`src/rtl/eth_frame_detector_mem_arbiter.sv`:
```
// Shares one pattern-memory BRAM port between the AXI bridge (port A, read/write) and the
// detector pattern-fetch engine (port B, read-only). B has priority; A overrides after MAX_WAIT.
module eth_frame_detector_mem_arbiter #(
  parameter int DATA_WIDTH = 32,
  parameter int ADDR_WIDTH = 11,
  parameter int RD_LATENCY = 2,
  parameter int MAX_WAIT   = 16
) (
  input  logic                  clk,
  input  logic                  rst_n,
  input  logic                  a_req,
  input  logic                  a_we,
  input  logic [ADDR_WIDTH-1:0] a_addr,
  input  logic [DATA_WIDTH-1:0] a_wdata,
  output logic                  a_ack,
  output logic [DATA_WIDTH-1:0] a_rdata,
  input  logic                  b_req,
  input  logic [ADDR_WIDTH-1:0] b_addr,
  output logic                  b_ack,
  output logic [DATA_WIDTH-1:0] b_rdata,
  output logic                  m_en,
  output logic                  m_we,
  output logic [ADDR_WIDTH-1:0] m_addr,
  output logic [DATA_WIDTH-1:0] m_wdata,
  input  logic [DATA_WIDTH-1:0] m_rdata,
  output logic                  busy
);

  typedef enum logic [1:0] {IDLE, ISSUE, WAIT, DONE} state_t;

  // WAIT is entered only for RD_LATENCY >= 2, so the load value never underflows.
  localparam logic [1:0] LAT_LOAD   = (RD_LATENCY >= 2) ? 2'(RD_LATENCY - 2) : 2'd0;
  localparam logic [7:0] WAIT_LIMIT = 8'(MAX_WAIT);

  state_t     state;
  logic       own_a;
  logic       own_we;
  logic [1:0] lat_cnt;
  logic [7:0] wait_cnt;

  logic elig_a;
  logic elig_b;
  logic grant_a;
  logic grant_b;

  // NOTE: every always_comb output gets a default first so no path can infer a latch.
  always_comb begin
    elig_a  = a_req && !a_ack;
    elig_b  = b_req && !b_ack;
    grant_a = 1'b0;
    grant_b = 1'b0;
    if (state == IDLE) begin
      if (elig_a && (!elig_b || wait_cnt >= WAIT_LIMIT)) grant_a = 1'b1;
      else if (elig_b)                                   grant_b = 1'b1;
    end
  end

  // NOTE: sequential state uses non-blocking assignments so every register samples pre-edge values.
  always_ff @(posedge clk or negedge rst_n) begin
    if (!rst_n) begin
      state    <= IDLE;
      own_a    <= 1'b0;
      own_we   <= 1'b0;
      lat_cnt  <= '0;
      wait_cnt <= '0;
      a_ack    <= 1'b0;
      b_ack    <= 1'b0;
      a_rdata  <= '0;
      b_rdata  <= '0;
      m_en     <= 1'b0;
      m_we     <= 1'b0;
      m_addr   <= '0;
      m_wdata  <= '0;
      busy     <= 1'b0;
    end else begin
      a_ack <= 1'b0;
      b_ack <= 1'b0;

      if (!a_req || grant_a)  wait_cnt <= '0;
      else if (wait_cnt != 8'hFF) wait_cnt <= wait_cnt + 8'd1;

      unique case (state)
        IDLE: begin
          if (grant_a || grant_b) begin
            own_a  <= grant_a;
            own_we <= grant_a && a_we;
            m_en   <= 1'b1;
            m_we   <= grant_a && a_we;
            m_addr <= grant_a ? a_addr : b_addr;
            if (grant_a) m_wdata <= a_wdata;
            busy   <= 1'b1;
            state  <= ISSUE;
          end
        end
        ISSUE: begin
          m_en <= 1'b0;
          m_we <= 1'b0;
          if (own_we || RD_LATENCY == 1) begin
            state <= DONE;
          end else begin
            lat_cnt <= LAT_LOAD;
            state   <= WAIT;
          end
        end
        WAIT: begin
          if (lat_cnt == 2'd0) state   <= DONE;
          else                 lat_cnt <= lat_cnt - 2'd1;
        end
        DONE: begin
          if (own_a) begin
            a_ack <= 1'b1;
            if (!own_we) a_rdata <= m_rdata;
          end else begin
            b_ack   <= 1'b1;
            b_rdata <= m_rdata;
          end
          busy  <= 1'b0;
          state <= IDLE;
        end
        default: state <= IDLE;
      endcase
    end
  end

endmodule
```
`config.mk`:
```
export PLATFORM = ihp-sg13g2
export DESIGN_NAME = eth_frame_detector_mem_arbiter
export DESIGN_NICKNAME = d
export VERILOG_FILES = /design/src/rtl/eth_frame_detector_mem_arbiter.sv
export SDC_FILE = /design/constraint.sdc
export NUM_CORES = 1
export LEC_CHECK = 0
export BUFFER_PORTS_ARGS = -buffer_cell sg13g2_buf_2
export CAP_MARGIN = 25
export CORE_MARGIN = 17
export CORE_UTILIZATION = 54
export DETAILED_ROUTE_END_ITERATION = 10
export HOLD_SLACK_MARGIN = 0.15
export PLACE_DENSITY = 0.87
export SETUP_SLACK_MARGIN = 0.15
export SLEW_MARGIN = 10
export SYNTH_ARGS = -nofsm -noshare
export SYNTH_HDL_FRONTEND = slang
export SYNTH_SLANG_ARGS = --single-unit
```
`constraint.sdc`:
```
create_clock -name clk -period 2.01 [get_ports clk]
set_clock_uncertainty 0.15 [all_clocks]
set_input_delay 0.402 -clock clk [delete_from_list [all_inputs] [get_ports clk]]
set_output_delay 0.402 -clock clk [all_outputs]
set_load 0.03 [all_outputs]
```
# Word-level counts from Yosys, hierarchy flattened

Index checks and enable logic that the tools add are counted.
W data, S select, Z words.

Register bits after elaboration: 126
Bits in latches: 0
Bits in writable memories: 0
Memory bits (read-only): 0
Input port bits: 91
Output and inout port bits: 112
Memories kept: 0

Add/subtract/negate cells: 2
$mul: 0
Divide/modulo/power cells: 0
$lt $le $gt $ge: 1
Eq/ne operators: 8
Shifts and indexed selects: 0
Mux-type cells: 24
Bitwise logic cells: 2
Reductions and logical operators: 25

Operators with widths:

| cell                  | count |
|---|---|
| $mux W8               | 2 |
| $mux W1               | 12 |
| $mux W11              | 1 |
| $reduce_and A2 Y1     | 5 |
| $reduce_and A3 Y1     | 3 |
| $add A8 B1 Y8 const B | 1 |
| $ge A8 B5 Y1 const B  | 1 |
| $mux W2               | 4 |
| $ne A8 B8 Y1 const B  | 1 |
| $pmux W2 S4           | 1 |
| $reduce_bool A2 Y1    | 4 |
| $ne A2 B2 Y1 const B  | 3 |
| $pmux W1 S2           | 3 |
| $eq A2 B2 Y1 const B  | 2 |
| $logic_and A1 B1 Y1   | 4 |
| $logic_not A1 Y1      | 4 |
| $logic_not A2 Y1      | 2 |
| $pmux W2 S2           | 1 |
| $logic_or A1 B1 Y1    | 3 |
| $eq A2 B1 Y1 const B  | 1 |
| $ne A2 B1 Y1 const B  | 1 |
| $not A1 Y1            | 2 |
| $sub A2 B1 Y2 const B | 1 |

# Logic depth before layout (Yosys ltp)

Gate-level depths: netlist (run 1).

Word-level depth: 10
Depth in mapped cells: 8
Depth with buffers taken out: 4

# Worst setup path before layout (run 1)

OpenSTA, ideal clock, no wires.

Path type: input to register
Start: input a_req
End: register m_wdata[0]
Library setup time: 0.119 ns
Arrival: 1.056 ns
Data required time: 1.741 ns
Slack: 0.684 ns
Stages: 6
Cells stage by stage: nand2b_1 -> or2_1 -> nand2b_1 -> buf_4 -> buf_8 -> mux2_1

Word-level cells in the longest chain between the ends: 6

RTL lines:

| what                          | RTL line | RTL |
|---|---|---|
| start: declaration            | 11       | `input logic a_req,` |
| $logic_and A1 B1 Y1 *         | 48       | `elig_a = a_req && !a_ack;` |
| $logic_and A1 B1 Y1 *         | 53       | `if (elig_a && (!elig_b \|\| wait_cnt >= WAIT_LIMIT)) grant_a = 1'b1;` |
| $mux W1                       | 53       |  |
| $mux W1                       | 52       | `if (state == IDLE) begin` |
| $logic_or A1 B1 Y1            | 84       | `if (grant_a \|\| grant_b) begin` |
| $reduce_and A3 Y1 (no line) * | n/a      |  |
| end signal: assignment        | 90       | `if (grant_a) m_wdata <= a_wdata;` |
| end: declaration              | 24       | `output logic [DATA_WIDTH-1:0] m_wdata,` |

Every way passes the cells marked *; elsewhere a longest branch is shown, timed or not.
A chain may end at the register's enable or synchronous reset.

# Worst setup path after layout (run 1)

Start: register wait_cnt[5]
End: register m_addr[5]

Word-level cells in the longest chain between the ends: 7

RTL lines:

| what                        | RTL line | RTL |
|---|---|---|
| start: declaration          | 39       | `logic [7:0] wait_cnt;` |
| start signal: assignment    | 80       | `else if (wait_cnt != 8'hFF) wait_cnt <= wait_cnt + 8'd1;` |
| $ge A8 B5 Y1 *              | 53       |  |
| $logic_or A1 B1 Y1 *        | 53       |  |
| $logic_and A1 B1 Y1 *       | 53       |  |
| $mux W1                     | 53       |  |
| $mux W1                     | 52       |  |
| $logic_or A1 B1 Y1          | 84       |  |
| $reduce_and A2 Y1 (no line) | n/a      |  |
| end signal: assignment      | 89       | `m_addr <= grant_a ? a_addr : b_addr;` |
| end: declaration            | 23       | `output logic [ADDR_WIDTH-1:0] m_addr,` |

Marked as above.

==> results of run 1 <==
==> synthesized netlist by cell type (all sizes together) (2+ instances only) <==
cell,n
dfrbpq,126
nand2b,5
inv,29
nand2,10
o21ai,20
a21oi,19
a21o,3
mux2,97
buf,23
nand3,4
nor2b,3
nor2,6
a22oi,11
nor3,14
or2,3
and3,2
xor2,2
==> critical path: stages, from the launching register on <==
cell           delay (ns)
dfrbpq_1             0.22
nor4_1               0.23
nand2b_1             0.28
buf_1                0.19
a21oi_1              0.13
a22oi_1              0.09
dlygate4sd3_1        0.40
==> worst min path at each step <==
stage                            from           to  slack [ns]  depth (start not counted)
after floorplan            lat_cnt[1]   lat_cnt[1]        0.11                          2
after global placement     lat_cnt[1]   lat_cnt[1]        0.12                          2
after detailed placement   lat_cnt[1]   lat_cnt[1]        0.13                          2
after CTS                        m_en         m_en        0.16                          2
after global routing      b_rdata[21]  b_rdata[21]        0.17                          1
final                            m_we         m_we        0.16                          2
==> stage by stage <==
| step | cell area (sq um) | utilization | hold slack, ns | setup slack [ns] |
|---|---|---|---|---|
| after floorplan | 9342 | - | 0.1095 | 0.6842 |
| after global placement | 11310 | 0.6715 | 0.1197 | 0.2887 |
| after detailed placement | 11310 | 0.6715 | 0.1262 | 0.2360 |
| after CTS | 13630 | 0.8093 | 0.1638 | 0.2074 |
| after global routing | 13630 | 0.8095 | 0.1741 | 0.1542 |
| final | 13630 | 0.8095 | 0.1573 | 0.2052 |
==> cell families after synthesis <==
kind of cell	count (synthesis)
muxes	97
xor gates and xnor gates	3
DFF	126
AOI/OAI and AO/OA	53
and+or+nand+nor	50
buffers and inverters	52
==> state kept, by name, summed over array words and instances (netlist names), 2 cells and up <==
name      count
m_wdata      32
state         2
a_rdata      32
m_addr       11
b_rdata      32
lat_cnt       2
wait_cnt      8
==> power breakdown <==
group / internal (mW) / switching (mW) / total (mW)
sequential: 4.98 / 0.446 / 5.42
clock: 1.18 / 0.714 / 1.90
combinational: 1.67 / 2.05 / 3.72
total: 7.83 / 3.21 / 11.0
==> final cells by class <==
type                            count  area (sq um)  area share
Clock buffer                       49         856.4     0.06282
Clock inverter                      2         10.89   0.0007985
Inverter                           29         157.9     0.01158
Multi-Input combinational cell    203          2767      0.2030
Sequential cell                   126          6173      0.4528
Timing Repair Buffer              338          3669      0.2691
==> per-layer routing <==
layer   up-vias  track usage  wire length [microns]
Metal2     2067       0.3085                  13090
Metal5        -            0                      0
Metal3       97       0.1687                   9821
Metal4        0     0.004214                    719
Metal1     2160            -                      -
==> what timing repair did <==
action,CTS,global route
gates resized for setup,0,1
setup buffers,0,0
endpoints found under the setup margin,0,6
hold endpoints to repair,117,0
hold buffers,89,0
==> results.sh, run 1 <==
export IMPL_area_growth_pct=45.93
export IMPL_die_area_sq_mm=0.02740
export IMPL_drive_above_1_share=0.3481
export IMPL_synth_compound_area_frac=0.05473
export IMPL_clock_sink_count=126
export IMPL_gp_congestion=0.6027
export IMPL_vias_per_cell=5.788
export IMPL_clock_latency_ns=0.42
export IMPL_grt_pass1_wl_microns=34980
export IMPL_arrival_ns=1.96
export IMPL_synth_comb_area_leader="multiplexers"
export IMPL_cp_end_kind="flip-flop"
export IMPL_setup_viol=0
export IMPL_rsz0062_at_grt="false"
export IMPL_violations="fanout limit"
export IMPL_die_x_microns=165.5
export IMPL_grt_max_degree=17
export IMPL_yosysSeqAreaShare=0.6607
export IMPL_portBuffers=202
export IMPL_grt_usage=0.1162
export IMPL_core_sq_mm=0.01684
export IMPL_cts_max_path_buffers=3
export IMPL_fin_nets=838
export IMPL_post_route_period_util=0.8979
export IMPL_initial_utilization=0.5547
export IMPL_globalRouteOverflowTotal=0
export IMPL_synth_xor_area_share=0.004661
export IMPL_power_density_mw_per_mm2=809.5
export IMPL_cp_max_fo=7
export IMPL_rr_worst_depth=6
export IMPL_hold_path_class="reg2reg"
export IMPL_rrSetupSlack_ns=0.21
export IMPL_worst_pin_slew_ns=0.4881
export IMPL_r2r_start="wait_cnt[5]"
export IMPL_crit_type="reg2reg"
export IMPL_pin_count=203
export IMPL_setup_tns_ns=0
export IMPL_status="complete, but fails checks"
export IMPL_worstSetupEndpoint="m_addr[5]"
export IMPL_period_needed_ns=1.805
export IMPL_drc=0
export IMPL_drv_fanout=1
export IMPL_synth_area_leader_cell="dfrbpq_1"
export IMPL_layout_common_cells="buf_2, dfrbpq_1, mux2_1"
export IMPL_irDropWorstVdd_mv=6.298
export IMPL_finalMaxSlewViolations=0
export IMPL_fillCellCount=533
export IMPL_leakage_nw=344.8
export IMPL_cap_violations=0
export IMPL_layout_commonest_cell="buf_2"
export IMPL_crit_path_start_kind="flip-flop"
export IMPL_synth_top_cells_by_area="dfrbpq_1, mux2_1, o21ai_1"
export IMPL_synthMuxAreaShare=0.1884
export IMPL_cts_tree="built"
export IMPL_final_hold_viol_count=0
export IMPL_synth_seq_cells=126
export IMPL_ys_flop_type="dfrbpq_1"
export IMPL_synthCells=381
export IMPL_dr_pass1_iters=4
export IMPL_antenna_found_initial=0
export IMPL_dp_cells=607
export IMPL_rr_endpoint="m_addr[5]"
export IMPL_max_freq_mhz=554.1
export IMPL_dp_final_hpwl_microns=16080
export IMPL_max_slew_margin=0.8053
export IMPL_clk_transition_reported_paths_ns=0.04
export IMPL_diodes=0
export IMPL_worstSetupStartpoint="wait_cnt[5]"
export IMPL_nWellTaps=0
export IMPL_wl_per_cell_microns=31.63
export IMPL_synthSimpleGateAreaFrac=0.04797
export IMPL_required_ns=2.16
export IMPL_vias=4324
export IMPL_num_rows=34
export IMPL_die_h_microns=165.5
export IMPL_cts_max_level=5
export IMPL_cts_made_buffers=49
export IMPL_grt_pass1_vias=4669
export IMPL_syn_nets=472
export IMPL_fin_cells=747
export IMPL_yosysTopAreaCellShare=0.6607
export IMPL_total_power_mw=11.04
export IMPL_root_buffer="buf_4"
export IMPL_synthesis_area_sq_mm=0.009342
export IMPL_yosysUniqueCellTypes=25
export IMPL_synth_area_per_cell_sq_um=24.52
export IMPL_drt_iter0_markers=218
export IMPL_drtAntennaViolNets=0
export IMPL_yosys_warnings=1
export IMPL_wl_microns=23630
(Power assumes the default switching activity.)
==> inputs of run 2 (changes only) <==
--- a/config.mk
+++ b/config.mk
@@ -5,9 +5,9 @@
 export SDC_FILE = /design/constraint.sdc
 export NUM_CORES = 1
 export LEC_CHECK = 0
-export BUFFER_PORTS_ARGS = -buffer_cell sg13g2_buf_2
+export BUFFER_PORTS_ARGS = -buffer_cell sg13g2_buf_4
 export CAP_MARGIN = 25
-export CORE_MARGIN = 17
+export CORE_MARGIN = 22
 export CORE_UTILIZATION = 54
 export DETAILED_ROUTE_END_ITERATION = 10
 export HOLD_SLACK_MARGIN = 0.15
==> constraint.sdc (replaced) <==
create_clock -name clk -period 2.01 [get_ports clk]
set_clock_uncertainty 0.15 [all_clocks]
set_input_delay 0.402 -clock clk [delete_from_list [all_inputs] [get_ports clk]]
set_output_delay 0.402 -clock clk [all_outputs]
set_load 0.05 [all_outputs]
==> run 2 against run 1 <==
  * The run still ends with fanout limit unresolved
  * Cell area is 8.7% higher
  * Die area is 12% higher
  * Setup slack worse by 0.048 ns
  * Sequential share of layout area is 3.6 points lower
  * Fmax is 2.6% lower
  * Combinational power is 38% higher
  * Critical path depth is 3 higher
  * Sequential cell count stayed put
  * Clock power is 4% higher
  * Critical endpoint is now m_addr[0]
  * Largest power group unchanged
==> results.sh, run 2 (same netlist as run 1, synthesis figures left out) <==
export IMPL_status="complete, but fails checks"
export IMPL_drc=0
export IMPL_required_ns=2.17
export IMPL_p_clk_frac=0.156
export IMPL_drtAntennaViolNets=0
export IMPL_gr_usage_metal3=0.1731
export IMPL_violations="fanout limit"
export IMPL_drv_fanout=1
export IMPL_irDropWorstVdd_mv=6.340
export IMPL_dr_pass1_iters=4
export IMPL_total_power_mw=12.64
export IMPL_grt_pass1_wl_microns=41680
export IMPL_use_metal2=0.3368
export IMPL_crit_type="in2reg"
export IMPL_crit_chain="dlygate4sd3_1 > buf_4 > nand2b_1 > buf_2 > a21o_2 > buf_4 > a21oi_1 > a22oi_1 > dlygate4sd3_1"
export IMPL_num_rows=34
export IMPL_wl_per_cell_microns=38.71
export IMPL_clock_latency_ns=0.42
export IMPL_groute_layer_metal4_usage=0.01610
export IMPL_cp_max_fo=8
export IMPL_period_needed_ns=1.853
export IMPL_die_x_microns=175.5
export IMPL_power_switching_mw=4.276
export IMPL_timing_final_ws_setup_ns=0.1568
export IMPL_layout_commonest_cell="buf_4"
export IMPL_globalRouteOverflowTotal=0
export IMPL_setup_tns_ns=0
export IMPL_swShare=0.3384
export IMPL_diodes=0
export IMPL_die_h_microns=175.5
export IMPL_cts_max_level=5
export IMPL_dpl_worst_slack_ns=0.3675
export IMPL_max_slew_margin=0.7883
export IMPL_max_freq_mhz=539.6
export IMPL_post_route_period_util=0.9220
export IMPL_p_int_mw=8.361
export IMPL_r2r_start="wait_cnt[6]"
export IMPL_finalMaxSlewViolations=0
export IMPL_portBuffers=202
export IMPL_core_sq_mm=0.01684
export IMPL_initial_utilization=0.5547
export IMPL_antenna_found_initial=0
export IMPL_rsz0062_at_grt="false"
export IMPL_drive_above_1_share=0.3610
export IMPL_pin_count=203
export IMPL_cp_end_kind="flip-flop"
export IMPL_cts_max_path_buffers=3
export IMPL_cap_violations=0
export IMPL_cts_made_buffers=49
export IMPL_final_hold_viol_count=0
export IMPL_p_comb_frac=0.407
export IMPL_crit_path_max_incr_delay_ns=0.40
export IMPL_power_density_mw_per_mm2=852.6
export IMPL_leakage_nw=313.3
export IMPL_crit_slowest_cell="dlygate4sd3_1"
export IMPL_path_buf_inv=5
export IMPL_wl_microns=28960
export IMPL_vias_per_cell=6.271
export IMPL_grt_busiest_layer="Metal2"
export IMPL_clk_transition_reported_paths_ns=0.04
export IMPL_fin_nets=839
export IMPL_clock_sink_count=126
export IMPL_die_area_sq_mm=0.03081
export IMPL_cts_tree="built"
export IMPL_crit_path_start_kind="input port"
export IMPL_drt_iter0_markers=380
export IMPL_layout_common_cells="buf_4, dfrbpq_1, mux2_1"
export IMPL_cp_top_family="buffers and inverters"
export IMPL_grt_max_degree=17
export IMPL_hold_path_class="reg2reg"
export IMPL_vias=4691
export IMPL_dp_final_hpwl_microns=17560
export IMPL_gp_congestion=0.6162
export IMPL_grt_pass1_vias=4928
export IMPL_hold_start="m_en"
export IMPL_reg_largest_list="a_rdata: 32 flops, b_rdata: 32 flops, m_wdata: 32 flops"
export IMPL_grt_usage=0.1260
export IMPL_setup_viol=0
export IMPL_worstSetupStartpoint="a_req"
export IMPL_p_seq_frac=0.437
export IMPL_root_buffer="buf_4"
export IMPL_area_growth_pct=58.65
export IMPL_nWellTaps=0
export IMPL_arrival_ns=2.01
export IMPL_worst_pin_slew_ns=0.5307
run 2: cell count changes in the layout (fill, tap and decap cells not counted), sizes merged:
cell	delta
buf	+1
run 2: timing repair:
action	CTS	global route
resized for setup	0	10
endpoints found under the hold margin	120	0
setup endpoints to repair	0	11
setup buffers	0	0
hold buffers	90	0
run 2: final timing paths:
| check | to | slack, ns | cells past startpoint |
|---|---|---|---|
| max in group asynchronous | a_rdata[7] | 0.70 | 4 |
| setup / recovery | m_addr[0] | 0.16 | 9 |
| setup reg to reg | m_addr[0] | 0.26 | 7 |
| hold / removal | m_en | 0.16 | 2 |
| min in group asynchronous | a_rdata[26] | 0.42 | 2 |
| hold reg to reg | m_en | 0.16 | 2 |
run 2: cell type report:
cell class	instances	area [sq um]
fillers	412	2019
flip-flops and latches	126	6173
clock inverters	2	10.89
inverters	29	157.9
multi-input cells	203	2780
repair buffers	339	4844
clock buffers	49	856.4
run 2: power by group through the flow:
stage | registers [mW] | logic (mW) | clock network [mW]
5_1_grt | 5.60 | 5.36 | 2.10
6_report | 5.52 | 5.14 | 1.97
3_3_place_gp | 5.45 | 4.68 | 0
4_1_cts | 5.48 | 5.03 | 1.91
2_1_floorplan | 7.11 | 1.18 | 0
3_5_place_dp | 5.48 | 4.76 | 0
run 2: metal layers:
layer | part of all wire | wire [microns]
Metal2 | 0.53 | 15390
Metal3 | 0.40 | 11480
Metal4 | 0.072 | 2086
Metal5 | 0 | 0
run 2: per-stage QoR:
| stage | util | instances | cell area (sq um) | hold slack [ns] |
|---|---|---|---|---|
| 2_1_floorplan | - | 381 | 9342 | 0.1095 |
| 3_3_place_gp | 0.7404 | 608 | 12470 | 0.1228 |
| 3_5_place_dp | 0.7404 | 608 | 12470 | 0.1278 |
| 4_1_cts | 0.8791 | 749 | 14810 | 0.1622 |
| 5_1_grt | 0.8801 | 748 | 14820 | 0.1817 |
| 6_report | 0.8801 | 748 | 14820 | 0.1624 |
run 2: worst min-delay path, stage by stage, from the launching register on:
cell,delay [ns]
dfrbpq_1,0.18
nor2_1,0.06
nor2_1,0.03
